$ cat src/rtl/scc_pkg.sv
`default_nettype none
// ============================================================================
// Module   : scc_pkg
// Purpose  : Shared run-controller state encoding and widths
// Revision : 1.0
// ============================================================================
package scc_pkg;

  typedef enum logic [1:0] {
    IDLE  = 2'd0,
    RESET = 2'd1,
    RUN   = 2'd2,
    DONE  = 2'd3
  } state_t;

  localparam int ERR_W = 2;

endpackage
`default_nettype wire

$ cat src/rtl/scc_run_cnt.sv
`default_nettype none
// ============================================================================
// Module   : scc_run_cnt
// Purpose  : Reset-hold down-counter plus saturating run-cycle up-counter
// Revision : 1.0
// ============================================================================
module scc_run_cnt #(
  parameter int CNT_W = 32
) (
  input  logic             clk,
  input  logic             rst,
  input  logic             hold_load,
  input  logic [7:0]       hold_val,
  input  logic             hold_dec,
  output logic             hold_zero,
  input  logic             cnt_clr,
  input  logic             cnt_en,
  output logic [CNT_W-1:0] cnt,
  output logic [CNT_W-1:0] cnt_nxt
);

  logic [7:0]       r_hold;
  logic [CNT_W-1:0] r_cnt;

  always_ff @(posedge clk) begin
    if (!rst) begin
      r_hold <= '0;
      r_cnt  <= '0;
    end else begin
      if (hold_load)
        r_hold <= hold_val;
      else if (hold_dec && (r_hold != 8'd0))
        r_hold <= r_hold - 8'd1;

      if (cnt_clr)
        r_cnt <= '0;
      else if (cnt_en)
        r_cnt <= cnt_nxt;
    end
  end

  // Saturate at all-ones so a very long run never wraps back to zero
  assign cnt_nxt   = (&r_cnt) ? r_cnt : r_cnt + CNT_W'(1);
  assign cnt       = r_cnt;
  assign hold_zero = (r_hold == 8'd0);

endmodule
`default_nettype wire

$ cat src/rtl/scc_run_ctrl.sv
`default_nettype none
// ============================================================================
// Module   : scc_run_ctrl
// Purpose  : Sequences core reset, gates core clock, detects stop, latches status
// Revision : 1.0
// ============================================================================
module scc_run_ctrl
  import scc_pkg::*;
#(
  parameter int RST_HOLD_CYCLES = 3,
  parameter int TIMEOUT_CYCLES  = 500,
  parameter int CNT_W           = 32
) (
  input  logic             clk,
  input  logic             rst,
  input  logic             start,
  input  logic             run_en,
  input  logic             core_halt_f,
  input  logic [ERR_W-1:0] core_err_bits,
  input  logic [31:0]      core_imem_v,
  input  logic [31:0]      core_dmem_v,
  output logic             core_rst,
  output logic             core_clk_en,
  output logic             busy,
  output logic             done,
  output logic             halted,
  output logic             timeout_f,
  output logic [ERR_W-1:0] err_latched,
  output logic [CNT_W-1:0] cycle_count,
  output logic [31:0]      last_instr,
  output logic [31:0]      last_dmem
);

  localparam logic [7:0]       c_hold_init = 8'(RST_HOLD_CYCLES - 1);
  localparam logic [CNT_W-1:0] c_timeout   = CNT_W'(TIMEOUT_CYCLES);

  state_t           r_state;
  logic             r_core_rst;
  logic             r_halted;
  logic             r_timeout;
  logic [ERR_W-1:0] r_err;
  logic [31:0]      r_last_instr;
  logic [31:0]      r_last_dmem;

  logic             w_launch;
  logic             w_run_step;
  logic             w_hold_zero;
  logic [CNT_W-1:0] w_cnt_nxt;

  assign w_launch   = ((r_state == IDLE) || (r_state == DONE)) && start;
  assign w_run_step = (r_state == RUN) && run_en;

  scc_run_cnt #(
    .CNT_W (CNT_W)
  ) u_cnt (
    .clk       (clk),
    .rst       (rst),
    .hold_load (w_launch),
    .hold_val  (c_hold_init),
    .hold_dec  (r_state == RESET),
    .hold_zero (w_hold_zero),
    .cnt_clr   (w_launch),
    .cnt_en    (w_run_step),
    .cnt       (cycle_count),
    .cnt_nxt   (w_cnt_nxt)
  );

  always_ff @(posedge clk) begin
    if (!rst) begin
      r_state      <= IDLE;
      r_core_rst   <= 1'b1;
      r_halted     <= 1'b0;
      r_timeout    <= 1'b0;
      r_err        <= '0;
      r_last_instr <= '0;
      r_last_dmem  <= '0;
    end else begin
      case (r_state)
        IDLE, DONE: begin
          if (start) begin
            r_state      <= RESET;
            r_core_rst   <= 1'b1;
            r_halted     <= 1'b0;
            r_timeout    <= 1'b0;
            r_err        <= '0;
            r_last_instr <= '0;
            r_last_dmem  <= '0;
          end
        end
        RESET: begin
          if (w_hold_zero) begin
            r_state    <= RUN;
            r_core_rst <= 1'b0;
          end
        end
        RUN: begin
          // Paused cycles neither advance the run nor evaluate stop conditions
          if (run_en) begin
            r_last_instr <= core_imem_v;
            r_last_dmem  <= core_dmem_v;
            if (core_halt_f) begin
              r_halted <= 1'b1;
              r_err    <= core_err_bits;
              r_state  <= DONE;
            end else if (core_err_bits != '0) begin
              r_err   <= core_err_bits;
              r_state <= DONE;
            end else if (w_cnt_nxt == c_timeout) begin
              r_timeout <= 1'b1;
              r_err     <= core_err_bits;
              r_state   <= DONE;
            end
          end
        end
      endcase
    end
  end

  assign core_rst    = r_core_rst;
  assign core_clk_en = (r_state == RESET) || w_run_step;
  assign busy        = (r_state == RESET) || (r_state == RUN);
  assign done        = (r_state == DONE);
  assign halted      = r_halted;
  assign timeout_f   = r_timeout;
  assign err_latched = r_err;
  assign last_instr  = r_last_instr;
  assign last_dmem   = r_last_dmem;

endmodule
`default_nettype wire
$ cat config.mk
export PLATFORM = asap7
export DESIGN_NAME = scc_run_ctrl
export DESIGN_NICKNAME = d
export VERILOG_FILES = /design/src/rtl/scc_pkg.sv /design/src/rtl/scc_run_cnt.sv /design/src/rtl/scc_run_ctrl.sv
export SDC_FILE = /design/constraint.sdc
export NUM_CORES = 1
export LEC_CHECK = 0
export BUFFER_PORTS_ARGS = -buffer_cell BUFx4_ASAP7_75t_R
export CAP_MARGIN = 20
export CORE_ASPECT_RATIO = 1.75
export CORE_MARGIN = 1
export CORE_UTILIZATION = 47
export CORNER = TC
export CTS_BUF_LIST = BUFx4_ASAP7_75t_R
export CTS_CLUSTER_SIZE = 24
export DETAILED_ROUTE_END_ITERATION = 8
export GPL_TIMING_DRIVEN = 1
export HOLD_SLACK_MARGIN = 6.0
export PLACE_DENSITY_LB_ADDON = 0.3
export SYNTH_ARGS = -nofsm -noshare
export SYNTH_HDL_FRONTEND = slang
export SYNTH_SLANG_ARGS = --single-unit
$ cat constraint.sdc
# times in ps, capacitances in fF
create_clock -name clk -period 720 [get_ports clk]
set_input_delay 36 -clock clk [delete_from_list [all_inputs] [get_ports clk]]
set_output_delay 36 -clock clk [all_outputs]
set_load 5 [all_outputs]
## Yosys cells after proc, flatten, opt, wreduce, memory -nomap -nowiden

Cells that the tools add are included.

| storage, ports and cells | value |
|---|---|
| register bits after elaboration | 111 |
| input port bits | 71 |
| logic and storage cells | 80 |

| operators by class | value |
|---|---|
| add/sub/neg operators | 2 |
| equal/unequal tests | 12 |
| mux-type cells | 33 |
| bitwise gates (word level) | 1 |
| reduce and logical (&&, ||, !) cells | 22 |

Operator list:

| kind | count |
|---|---|
| 32-bit 2-to-1 mux | 4 |
| 32-bit case mux with 2 select lines | 2 |
| 32-bit by 1-bit adder with 32-bit output (second input constant) | 1 |
| 32-bit by 9-bit == test with 1-bit output (second input constant) | 1 |
| 32-bit AND reduction | 1 |
| 2-bit 2-to-1 mux | 13 |
| 2-bit inequality test (second input constant) | 7 |
| 4-bit AND reduction | 3 |
| 1-bit 2-to-1 mux | 9 |
| 8-bit logical NOT | 1 |
| 2-bit nonzero test | 4 |
| 8-bit nonzero test | 1 |
| 8-bit by 1-bit subtractor with 8-bit output (second input constant) | 1 |
| 1-bit case mux with 2 select lines | 3 |
| 2-bit case mux with 3 select lines | 1 |
| 3-bit AND reduction | 2 |
| 6-bit AND reduction | 1 |
| 2-bit == test (second input constant) | 2 |
| 4-bit inequality test (second input constant) | 1 |
| 2-bit case mux with 2 select lines | 1 |
| 2-bit OR reduction | 2 |
| 1-bit logical AND | 3 |
| 1-bit logical OR | 3 |
| 2-bit by 1-bit == test with 1-bit output (second input constant) | 1 |
| other kinds (2) | 2 |

## Longest topological paths before layout

Gate-level depths: netlist of run 1.

| depth | value |
|---|---|
| depth in word-level cells | 8 |
| gate-level depth with buffers | 10 |
| gate-level depth less buffers | 8 |

## Cells and area by module

From an unflattened synthesis of run 1, not the netlist that was laid out.

| second synthesis, totals | value |
|---|---|
| cells, all modules | 753 |
| area, all modules | 87.801 µm² |

By module, submodules not included:

| module | instances | cells each | area an instance (µm²) | seq. area each (µm²) |
|---|---|---|---|---|
| scc_run_ctrl | 1 | 423 | 49.208 | 20.704 |
| scc_run_cnt | 1 | 330 | 38.593 | 11.664 |

## Worst setup path after synthesis of run 1

Ideal clock, no wire load.

| timing | value |
|---|---|
| path type | reg-to-reg |
| from | reg u_cnt.r_cnt[5], in the netlist u_cnt.cnt[5] |
| to | reg r_timeout, in the netlist timeout_f |
| setup time | 19.4 ps |
| arrival | 385.6 ps |
| required time | 700.6 ps |
| slack | 315.1 ps |
| cell stages (with the launch flop) | 10 |
| buffers on the path | 1 |
| cells stage by stage | DFFHQNx1 -> OR5x1 -> OR3x2 -> BUFx3 -> NOR2x1 -> XNOR2x2 -> OR5x1 -> OR4x1 -> AOI211x1 -> OA21x2 |

| between the ends | value |
|---|---|
| word-level cells in the longest chain between the ends | 5 |
| elaborated cells between the ends (all ways) | 6 |
| those cells by class | add/sub: 1; eq/ne: 2; mux: 1; reduce/logical: 2 |

Ends and longest elaborated chain:

| element | line | source |
|---|---|---|
| from (decl) | scc_run_cnt.sv:23 | `logic [CNT_W-1:0] r_cnt;` |
| from (signal assigned) | scc_run_cnt.sv:38 | `r_cnt <= cnt_nxt;` |
| 32-bit by 1-bit adder with 32-bit output / 32-bit AND reduction (equally long branches) | scc_run_cnt.sv:43 | `assign cnt_nxt = (&r_cnt) ? r_cnt : r_cnt + CNT_W'(1);` |
| 32-bit 2-to-1 mux * | scc_run_cnt.sv:43 |  |
| 32-bit by 9-bit == test with 1-bit output * | scc_run_ctrl.sv:108 | `end else if (w_cnt_nxt == c_timeout) begin` |
| 2-bit inequality test (no source line) * | -- |  |
| 6-bit AND reduction (no source line) * | -- |  |
| to (signal assigned) | scc_run_ctrl.sv:73 | `r_timeout <= 1'b0;` |
| to (signal assigned) | scc_run_ctrl.sv:84 | `r_timeout <= 1'b0;` |
| to (signal assigned) | scc_run_ctrl.sv:109 | `r_timeout <= 1'b1;` |
| to (decl) | scc_run_ctrl.sv:40 | `logic r_timeout;` |

Mark *: on every way between the ends. The rest lies on a longest branch, timed or not.
A chain may end at the register's enable or synchronous reset.

## Final worst setup path of run 1

| timing | value |
|---|---|
| from | reg u_cnt.r_cnt[2], in the netlist u_cnt.cnt[2] |
| to | reg r_timeout, in the netlist timeout_f |

The elaborated chain is that of the path after synthesis.

==> parameters.txt, run 1 <==
Parameter                              Value

Clock tree
  Maximum number of buffers from clock root to sink    2
  Depth of the CTS H-tree    3
  Number of clock buffers inserted by TritonCTS    9
  Clock slew seen by the registers of the worst setup and hold paths    approximately 30 ps
  Library cell used as clock root buffer    BUFx4
  Clock insertion delay at the later pin of the skew report    about 69 ps
  TritonCTS clock tree    built
  Sinks on Clock Net    around 110
  Post-cts sizing count    0

Synth
  Top cell type's share of synthesized area    about two fifths
  Gate Count Post-Synth    between 600 and 700
  Average cell area after synthesis    roughly 0.12 um2
  Distinct cell type count of the synthesized netlist    29
  Number of nets produced by synthesis    between 700 and 800
  Top flip-flop cell by instance count after synthesis    DFFHQNx1
  Synth warnings    1
  Synth area leader    DFFHQNx1
  Number of synthesized register bits    between 100 and 150
  Portion of the post-synthesis area used by sequential elements    between 30 and 40%
  Most common cell in the netlist    INVx1
  Fraction of registers with async set or reset after synthesis    0%
  Netlist Area Pre-Place    between 80 and 90 um2
  Main area contributors after synthesis    DFFHQNx1, AO21x1, AND2x2
  Commonest cells post-synth    INVx1, DFFHQNx1, AO21x1

Worst setup path
  Instance count on the critical path    8
  CP Cell Sequence    OR4x1 > NOR3x1 > AND4x1 > AO221x1 > OR5x1 > OR4x1 > AOI211x1 > OA21x2
  Critical Path Fanout Max    19
  Crit path to    timeout_f
  Crit path kind    register to register
  Cell repeated most along the worst path    OR4x1
  Master of the slowest instance on the critical path    AND4x1
  Logic depth of the worst register-to-register path    8
  Type of origin of the critical path    register
  Largest incremental delay on the critical path    79 ps
  Dominant delay contributor by cell family on the critical path    simple AND/OR/NAND/NOR gates
  Crit end category    register
  Crit Reg-Reg Startpoint    u_cnt.cnt[2]
  WP buf/inv    0
  Endpoint required time on the critical path    about 780 ps
  Destination of the worst register-to-register timing path    timeout_f
  Data arrival time at the worst-slack endpoint    around 540 ps
  Internal reg-to-reg setup slack    approximately 230 ps
  Worst setup path start    u_cnt.cnt[2]

Die
  Die area    ~230 um2
  Starting Density    47.6%
  Die height    a little under 20 um
  Width of the die    11.9 um
  Placement Rows    64
  Area inside the core boundary    about 170 um2
  I/O pins    between 150 and 200

Detailed routing
  Via count of the routed design    approximately 6500
  Drt wl/cell    around 2.0 um
  DRC marker count from the first detailed-route iteration    between 100 and 150
  Mean number of vias per cell    between 6 and 7
  ANT nets after route    0
  Length of the first detailed-routing pass in iterations    4
  Remaining routing DRC violations    0
  Final wirelength    about 1900 um

Timing
  Total of endpoints with negative setup slack in the final report    0
  Setup skew after layout    approximately 6 ps
  Headroom to the max-slew limit    between 20% and 30%
  Final Hold Slack    ~11 ps
  FMAX    ~2 GHz
  Period Utilization, post-route    67.4%
  Min Clock Period, post-route    slightly below 500 ps
  Actual slew at the worst max-slew pin    248 ps
  Count of endpoints failing hold in the final timing report    0
  Accumulated negative setup slack    0 ps
  Slew Viols, Final    0
  Setup repair after global routing missed its margin    no

Placement
  Port-buffer cells    ~170
  GPL Wtd Cong    0.568
  Post-detail-place hpwl    around 1400 um

GRT
  Overall global routing resource usage    9.98%
  GR Overflow Total    0
  Pin count of the biggest net entering global routing    73
  Vias in the first global route    approximately 6200
  Most Used Layer, Global Route    M3
  Grt M3 use    about 22%
  Wire length of the first global-routing pass    ~3000 um
  M4 global-route usage    between 2 and 3%
  M2 track utilization from global routing    20.0%

Finish
  Count of inserted antenna diode cells    0
  Share of cells above drive strength 1    between 40% and 50%
  Area growth syn-to-layout    24.3%
  Final nets    900
  Number of fill cells in the layout    around 930

Run status
  Outcome    completed

Worst hold path
  Beginning of the worst hold path    core_err_bits[0]
  Path class of the lowest-slack min-delay path    primary input to register

Pwr
  Reported leakage power    about 110 nW
  Power density over the cells    between 5000 and 6000 nW/um2
  IR Drop Worst-Case VDD    between 2000 and 2500 uV

Run
  Max-cap violations    0
-- logic make-up (layout without fill, tap and decap cells) --
family                 count (synthesis)  after routing  synth area share (%)
AO/OA/AOI/OAI                        159            159                  20.2
flip-flops                           111            111                  39.8
XOR/XNOR                               9              9                  1.77
buffers and inverters                158            304                  10.3
AND/OR/NAND/NOR                      251            251                  27.9
-- repair_timing --
action | 4_1_cts | 5_1_grt
hold buffers | 0 | 1
setup buffers | 0 | 0
hold endpoints to repair | 0 | 1
-- flip-flops by register name (all words and copies together) (netlist names) --
name          flops
core_rst          1
last_dmem        32
u_cnt.cnt        32
r_state           2
timeout_f         1
halted            1
last_instr       32
err_latched       2
u_cnt.r_hold      8
-- metal layers --
| metal | vias to the layer above | routed length (um) |
|---|---|---|
| M7 | - | 0 |
| M6 | 0 | 0 |
| M5 | 0 | 108 |
| M4 | 112 | 198 |
| M3 | 423 | 988 |
| M2 | 3380 | 632 |
| M1 | 2558 | - |
-- worst min-delay path by stage --
| stage | to | slack [ps] | depth (start not counted) |
|---|---|---|---|
| 2_1_floorplan | core_rst | 51 | 1 |
| 3_3_place_gp | core_rst | 52 | 1 |
| 3_5_place_dp | core_rst | 53 | 1 |
| 4_1_cts | err_latched[1] | 6 | 3 |
| 5_1_grt | err_latched[0] | 7 | 3 |
| 6_report | err_latched[0] | 11 | 3 |
-- metrics by stage --
step | area [um2] | total power [mW] | worst slack (ps) | instances | utilization, %
2_1_floorplan | 81.3 | 0.427 | 315 | 688 | -
3_3_place_gp | 99.5 | 0.475 | 249 | 945 | 58.3
3_5_place_dp | 99.5 | 0.477 | 243 | 945 | 58.3
4_1_cts | 101 | 0.562 | 243 | 961 | 59.2
5_1_grt | 101 | 0.577 | 224 | 962 | 59.2
6_report | 101 | 0.559 | 235 | 962 | 59.2
-- area by class of cell --
type	count	area, um2	area share (%)
repair buffers	176	17.9	17.7
multi-input cells	419	40.6	40.2
flip-flops and latches	111	32.4	32.0
clock buffers	11	1.12	1.11
clock inverters	5	0.408	0.404
inverters	112	4.91	4.86
well taps	128	3.73	3.69
-- placed cells by master (no fill, tap or decap), drive strengths merged, types with 15 or more instances in the layout --
cell type / count
OR2: 18
AO21: 85
AND3: 70
NOR2: 15
BUF: 187
OA21: 21
AND2: 75
OR4: 18
OR3: 29
INV: 117
DFFHQN: 111
OA211: 24
-- power by group --
group / switching, mW / total (mW) / internal (mW)
Clock: 0.0593 / 0.0902 / 0.0309
Combinational: 0.131 / 0.237 / 0.106
Sequential: 0.0142 / 0.232 / 0.218
-- worst register-to-register path, stage delays in order (launching register included) --
cell	delay [ps]
DFFHQNx1	68
OR4x1	54
NOR3x1	74
AND4x1	83
AO221x1	50
OR5x1	50
OR4x1	48
AOI211x1	19
OA21x2	30
(Power assumes the default switching activity.)
==> run 2: changes to the inputs <==
==> constraint.sdc (replaced) <==
# times in ps, capacitances in fF
create_clock -name clk -period 430 [get_ports clk]
set_input_delay 21.5 -clock clk [delete_from_list [all_inputs] [get_ports clk]]
set_output_delay 21.5 -clock clk [all_outputs]
set_load 5 [all_outputs]
==> run 2 against run 1 <==
  * Clock power increased by 80%
  * Cell count grew 9.4%
  * Clock skew is 1.0 ps higher
  * Global-route usage rose by 0.61 points
  * Sequential cell count is the same
  * Setup slack lost 230 ps
  * First-iteration DRC count grew 45%
  * Maximum frequency up 14%
  * Critical path type unchanged
  * Cell area rose by 7.3%
  * Largest cell class unchanged
  * Via count grew 6.1%
  * Combinational power grew 77%
==> parameters.txt, run 2 (same netlist as run 1, synthesis figures left out) <==
Parameter                              Value

Run status
  Outcome    completed

GRT
  Overall global routing resource usage    10.6% (+0.61 points)
  Wire length of the first global-routing pass    3220 um (+7.4%)
  Pin count of the biggest net entering global routing    73 (unchanged)
  Vias in the first global route    6742 (+8.9%)
  GR Overflow Total    0 (unchanged)

Pwr
  Internal Dissipation    0.608 mW (+71%)
  Sw power    0.359 mW (+76%)
  IR Drop Worst-Case VDD    3710 uV (+72%)
  Power density over the cells    8910 nW/um2 (+61%)
  Clock share of power    16.7% (+0.6 points)
  Total power after layout    0.967 mW (+73%)
  Combinational Power Share    43.3% (+0.9 points)
  Reported leakage power    119 nW (+9.2%)
  Share of total power consumed by net switching    37.1% (+0.58 points)
  Part of the total power dissipated in sequential elements    39.9% (-1.6 points)

Worst setup path
  Endpoint required time on the critical path    496 ps (-281 ps)
  Critical Path Fanout Max    12 (-7)
  Crit path kind    register to register
  Crit Reg-Reg Startpoint    u_cnt.cnt[7]
  Internal reg-to-reg setup slack    6 ps (-229 ps)
  Type of origin of the critical path    register
  WP buf/inv    0 (unchanged)
  Master of the slowest instance on the critical path    OR5x1
  Largest incremental delay on the critical path    61 ps (-18 ps)
  Logic depth of the worst register-to-register path    8 (unchanged)
  Destination of the worst register-to-register timing path    err_latched[0]
  Dominant delay contributor by cell family on the critical path    simple AND/OR/NAND/NOR gates
  CP Cell Sequence    OR5x1 > OR3x2 > OR3x2 > AO221x1 > OR5x1 > OR4x1 > AO21x1 > AO21x2
  Data arrival time at the worst-slack endpoint    490 ps (-52 ps)
  Crit end category    register

Finish
  Share of cells above drive strength 1    47.3% (+5.7 points)
  Most common library cell in the layout ignoring fill and taps    BUFx4
  Layout Cells excl Fill    1052 (+9.4%)
  Area growth syn-to-layout    33.3%
  Count of inserted antenna diode cells    0 (unchanged)
  Highest-count cells in the layout ignoring fill and taps    BUFx4, INVx1, DFFHQNx1, AO21x1, AND2x2
  Final nets    990 (+10%)
  Number of fill cells in the layout    876 (-6.0%)

Timing
  Total of endpoints with negative setup slack in the final report    0 (unchanged)
  FMAX    2.36 GHz (+14%)
  Min Clock Period, post-route    424 ps (-61.1 ps)
  Setup skew after layout    6.88 ps (+1.03 ps)
  Accumulated negative setup slack    0 ps (unchanged)
  Period Utilization, post-route    98.6% (+31 points)
  Slack of the critical path    5.93 ps (-229 ps)
  Headroom to the max-slew limit    47.4% (+25 points)
  Count of endpoints failing hold in the final timing report    0 (unchanged)
  Final Hold Slack    7.33 ps (-3.60 ps)
  Setup repair after global routing missed its margin    no
  Slew Viols, Final    0 (unchanged)
  Actual slew at the worst max-slew pin    168 ps (-80.2 ps)

Die
  Placement Rows    64 (unchanged)
  Width of the die    11.9 um (unchanged)
  Starting Density    47.6% (unchanged)
  Die area    232 um2 (unchanged)
  I/O pins    175 (unchanged)
  Area inside the core boundary    171 um2 (unchanged)
  Die height    19.4 um (unchanged)

Worst hold path
  Beginning of the worst hold path    core_dmem_v[10]
  Worst hold path cell count    4 (+1)
  Path class of the lowest-slack min-delay path    primary input to register
  End point of the worst hold path    last_dmem[10]

Clock tree
  Depth of the CTS H-tree    3 (unchanged)
  Sinks on Clock Net    111 (unchanged)
  TritonCTS clock tree    built
  Number of clock buffers inserted by TritonCTS    9 (unchanged)
  Library cell used as clock root buffer    BUFx4
  Maximum number of buffers from clock root to sink    2 (unchanged)
  Clock insertion delay at the later pin of the skew report    70 ps (about the same)
  Clock slew seen by the registers of the worst setup and hold paths    35 ps (+5 ps)

Detailed routing
  DRC marker count from the first detailed-route iteration    207 (+45%)
  M3 wirelength from detailed routing    1090 um (+11%)
  Via count of the routed design    6868 (+6.1%)
  Length of the first detailed-routing pass in iterations    4 (unchanged)
  Final wirelength    2060 um (+6.6%)
  Routed wl M4    210 um (+6.1%)
  Mean number of vias per cell    6.53 (-3.0%)
  Remaining routing DRC violations    0 (unchanged)
  Drt wl/cell    1.95 um (-2.5%)
  M2 routed wirelength after detailed routing    663 um (+4.9%)
  ANT nets after route    0 (unchanged)

Placement
  GPL Wtd Cong    0.583 (+2.7%)
  Post-detail-place hpwl    1490 um (+4.7%)
  Setup Slack @ Placement    7.51 ps (-236 ps)
  Post-Place Cells    969 (+2.5%)
  Port-buffer cells    174 (unchanged)

Run
  Max-cap violations    0 (unchanged)
==> run 2: changes by cell type in the layout (fill, tap and decap cells not counted), sizes merged <==
cell	delta
CKINVDC	+1
BUF	+89
==> run 2: cell type report <==
| cell class | count | area [um2] | share of cell area, % |
|---|---|---|---|
| clock buffers | 10 | 1.02 | 0.941 |
| clock inverters | 6 | 0.875 | 0.807 |
| inverters | 112 | 4.91 | 4.53 |
| multi-input cells | 419 | 40.6 | 37.5 |
| flip-flops and latches | 111 | 32.4 | 29.8 |
| well taps | 128 | 3.73 | 3.44 |
| repair buffers | 266 | 24.9 | 23.0 |
==> run 2: worst max-delay path by stage <==
stage                             from              to  depth (start not counted)
after floorplan           u_cnt.cnt[5]       timeout_f                          9
after global placement    u_cnt.cnt[8]       timeout_f                          8
after detailed placement  u_cnt.cnt[8]       timeout_f                          8
after CTS                 u_cnt.cnt[8]  err_latched[0]                          8
after global routing      u_cnt.cnt[7]  err_latched[0]                          8
final                     u_cnt.cnt[7]  err_latched[0]                          8
==> run 2: repair_timing <==
| item | 4_1_cts | 5_1_grt |
|---|---|---|
| hold buffers | 63 | 1 |
| setup buffers | 0 | 3 |
| setup endpoints to repair | 0 | 4 |
| hold endpoints to repair | 63 | 1 |
| resized for setup | 0 | 0 |
==> run 2: per-layer routing <==
layer  share of wire, %  vias up  track usage (%)
M6                    0        0                0
M7                    0        -                0
M5                  4.3        0             3.48
M3                   53      457             23.7
M2                   32     3571             20.8
M4                   10      102             2.86
M1                    -     2738                -
==> run 2: worst register-to-register path: cells and delay by family, from the launching register on <==
family | cells | stage delay [ps]
AOI/OAI and AO/OA | 3 | 88
DFF | 1 | 60
and+or+nand+nor | 5 | 272
==> run 2: stage by stage <==
step                instance area (um2)  utilization (%)
CTS                                 108             63.3
global placement                    102             59.5
global route                        108             63.5
floorplan                          81.3                -
detailed placement                  102             59.5
finish                              108             63.5
==> run 2: power groups by stage <==
stage | Clock, mW | Sequential [mW] | Combinational (mW)
after floorplan | 0 | 0.400 | 0.316
after global placement | 0 | 0.400 | 0.404
after detailed placement | 0 | 0.400 | 0.407
after CTS | 0.163 | 0.386 | 0.419
after global routing | 0.172 | 0.388 | 0.435
final | 0.162 | 0.386 | 0.419
==> run 3: changes to the inputs <==
--- a/config.mk
+++ b/config.mk
@@ -5,6 +5,7 @@
 export SDC_FILE = /design/constraint.sdc
 export NUM_CORES = 1
 export LEC_CHECK = 0
+export ABC_AREA = 1
 export BUFFER_PORTS_ARGS = -buffer_cell BUFx4_ASAP7_75t_R
 export CAP_MARGIN = 20
 export CORE_ASPECT_RATIO = 1.75
==> run 3 against run 2 <==
  * Clock power down 6%
  * Register-to-register slack better by 16 ps
  * Core utilization down 0.84 points
  * Global-route usage up 0.49 points
  * Hold slack better by 2.6 ps
  * Via count up 8.8%
  * Wire length up 15%
  * Total power up 1.5%
  * Setup slack better by 16 ps
  * Cell area up 9.0%
  * Combinational power up 3%
  * Highest routed layer is now M6
  * Critical path type unchanged
  * Die area up 9.7%
==> parameters.txt, run 3 <==
Parameter                              Value

Clock tree
  Library cell used as clock root buffer    BUFx4
  Post-cts sizing count    0 (unchanged)
  TritonCTS clock tree    built
  Sinks on Clock Net    111 (unchanged)
  Clock insertion delay at the later pin of the skew report    69 ps (about the same)
  Clock slew seen by the registers of the worst setup and hold paths    33 ps (-2 ps)
  Depth of the CTS H-tree    3 (unchanged)
  Maximum number of buffers from clock root to sink    2 (unchanged)
  Number of clock buffers inserted by TritonCTS    9 (unchanged)

Run status
  Outcome    completed

GRT
  Vias in the first global route    6846 (+1.5%)
  GR Overflow Total    0 (unchanged)
  Overall global routing resource usage    11.1% (+0.49 points)
  Pin count of the biggest net entering global routing    71 (-2.7%)
  Wire length of the first global-routing pass    3530 um (+9.6%)

Pwr
  IR Drop Worst-Case VDD    4280 uV (+15%)
  Internal Dissipation    0.622 mW (+2.3%)
  Part of the total power dissipated in sequential elements    40.5% (+0.6 points)
  Clock share of power    15.6% (-1.1 points)
  Reported leakage power    116 nW (-3.1%)
  Combinational Power Share    43.9% (+0.6 points)
  Share of total power consumed by net switching    36.7% (-0.46 points)
  Power density over the cells    8310 nW/um2 (-6.8%)
  Sw power    0.360 mW (+0.26%)

Synth
  Netlist Area Pre-Place    90.5 um2 (+11%)
  Main area contributors after synthesis    DFFHQNx1, OA211x2, AO21x1
  Top flip-flop cell by instance count after synthesis    DFFHQNx1
  Number of synthesized register bits    111 (unchanged)
  Number of nets produced by synthesis    834 (+9.9%)
  Most common cell in the netlist    INVx1
  Average cell area after synthesis    0.119 um2 (+0.27%)
  Fraction of registers with async set or reset after synthesis    0% (unchanged)
  Synth area leader    DFFHQNx1
  Synth warnings    1 (unchanged)
  Gate Count Post-Synth    763 (+11%)
  Top cell type's share of synthesized area    35.8% (-4.0 points)
  Portion of the post-synthesis area used by sequential elements    35.8% (-4.0 points)
  Commonest cells post-synth    INVx1, DFFHQNx1, AO21x1
  Distinct cell type count of the synthesized netlist    30 (+3.4%)

Timing
  Count of endpoints failing hold in the final timing report    0 (unchanged)
  Final Hold Slack    9.88 ps (+2.55 ps)
  Setup repair after global routing missed its margin    no
  Period Utilization, post-route    95.0% (-3.6 points)
  Setup skew after layout    5.29 ps (-1.60 ps)
  Total of endpoints with negative setup slack in the final report    0 (unchanged)
  Actual slew at the worst max-slew pin    138 ps (-30.4 ps)
  Min Clock Period, post-route    408 ps (-15.7 ps)
  Slew Viols, Final    0 (unchanged)
  Slack of the critical path    21.6 ps (+15.7 ps)
  Headroom to the max-slew limit    56.9% (+9.5 points)
  Accumulated negative setup slack    0 ps (unchanged)
  FMAX    2.45 GHz (+3.8%)

Finish
  Count of inserted antenna diode cells    0 (unchanged)
  Highest-count cells in the layout ignoring fill and taps    BUFx4, INVx1, DFFHQNx1, AO21x1, NAND2x1
  Area growth syn-to-layout    30.6%
  Final nets    1074 (+8.5%)
  Number of fill cells in the layout    1042 (+19%)
  Most common library cell in the layout ignoring fill and taps    BUFx4
  Layout Cells excl Fill    1141 (+8.5%)
  Share of cells above drive strength 1    41.9% (-5.4 points)

Worst setup path
  Destination of the worst register-to-register timing path    err_latched[1]
  Internal reg-to-reg setup slack    22 ps (+16 ps)
  Crit end category    register
  Critical Path Fanout Max    6 (-6)
  Type of origin of the critical path    register
  Logic depth of the worst register-to-register path    14 (+6)
  Data arrival time at the worst-slack endpoint    462 ps (-28 ps)
  Crit Reg-Reg Startpoint    u_cnt.cnt[1]
  Worst setup path start    u_cnt.cnt[1]
  Endpoint required time on the critical path    484 ps (-12 ps)
  Crit path to    err_latched[1]
  Crit path kind    register to register

Placement
  Post-Place Cells    1065 (+9.9%)
  Post-detail-place hpwl    1790 um (+20%)
  Setup Slack @ Placement    14.8 ps (+7.24 ps)
  Port-buffer cells    174 (unchanged)
  GPL Wtd Cong    0.572 (-1.9%)

Die
  Placement Rows    67 (+4.7%)
  Starting Density    48.0% (+0.34 points)
  Die height    20.4 um (+4.9%)
  Die area    254 um2 (+9.7%)
  Area inside the core boundary    189 um2 (+10%)
  Width of the die    12.5 um (+4.5%)
  I/O pins    175 (unchanged)

Run
  Max-cap violations    0 (unchanged)

Detailed routing
  DRC marker count from the first detailed-route iteration    112 (-46%)
  Via count of the routed design    7469 (+8.8%)
  Remaining routing DRC violations    0 (unchanged)
  Final wirelength    2370 um (+15%)
  Mean number of vias per cell    6.55 (+0.27%)
  Drt wl/cell    2.08 um (+6.3%)
  Length of the first detailed-routing pass in iterations    4 (unchanged)
  ANT nets after route    0 (unchanged)

Worst hold path
  Path class of the lowest-slack min-delay path    primary input to register
## run 3: changes by cell type in the layout (fill, tap and decap cells not counted), sizes merged, moves of 9 or more
cell,before,now
OR3,29,2
XNOR2,9,0
OR2,18,8
INV,117,144
AND3,70,7
OR4,18,1
NAND2,11,78
AND2,75,11
NOR2,15,80
OA211,24,69
AOI21,6,43
## run 3: power groups by stage
stage | logic [mW] | clock network, mW | registers, mW
after floorplan | 0.300 | 0 | 0.413
after global placement | 0.419 | 0 | 0.411
after detailed placement | 0.420 | 0 | 0.412
after CTS | 0.422 | 0.156 | 0.397
after global routing | 0.447 | 0.164 | 0.399
final | 0.431 | 0.153 | 0.397
## run 3: kinds of logic after synthesis
group	share of synthesized area [%]
AO/OA/AOI/OAI	31.1
XOR/XNOR	1.42
buffers and inverters	10.3
flip-flops	35.8
AND/OR/NAND/NOR	21.5
## run 3: timing repair
action                     in CTS  in global routing
setup buffers                   0                  2
setup endpoints to repair       0                  4
hold endpoints to repair        6                 53
hold buffers                    6                 53
## run 3: critical path: stages, from the launching register on
cell	delay (ps)
DFFHQNx1	71
NOR2x2	28
NAND2x1	27
NOR2x2	27
NAND2x1	34
INVx1	29
NAND2x1	26
AOI21x1	23
NAND2x1	22
NOR2x1	18
NAND2x1	16
NOR2x1	14
AOI21x1	25
OAI21x1	17
AOI21x1	14
## run 3: how the worst min path moves through the flow
stage                          startpoint             to  slack [ps]  depth (start not counted)
after global placement          timeout_f      timeout_f          54                          1
after floorplan               core_halt_f         halted          50                          2
after CTS                 core_dmem_v[14]  last_dmem[14]           6                          3
after detailed placement        timeout_f      timeout_f          55                          1
final                     core_dmem_v[13]  last_dmem[13]          10                          3
after global routing       core_dmem_v[9]   last_dmem[9]           6                          3
## run 3: area by class of cell
class                      instances  area, um2  share of cell area, %
multi-input combinational        474       48.8                   41.3
sequential                       111       32.4                   27.4
timing repair buffer             269       25.5                   21.6
inverter                         138       6.09                   5.16
tap                              134       3.91                   3.31
clock buffer                       9      0.919                  0.777
clock inverter                     6      0.569                  0.481
## run 3: layer usage
metal | track usage (%) | routed length (um) | up-vias
M5 | 3.84 | 96 | 3
M1 | - | - | 2971
M4 | 2.66 | 209 | 92
M7 | 0 | 0 | -
M2 | 22.2 | 767 | 3960
M3 | 24.7 | 1290 | 443
M6 | 0 | 3 | 0
## run 3: per-stage QoR
step / area, um2 / util (%) / power (mW)
after CTS: 114 / 60.5 / 0.975
after floorplan: 90.5 / - / 0.713
after global placement: 112 / 59.5 / 0.830
after global routing: 118 / 62.7 / 1.01
after detailed placement: 112 / 59.5 / 0.831
final: 118 / 62.7 / 0.982
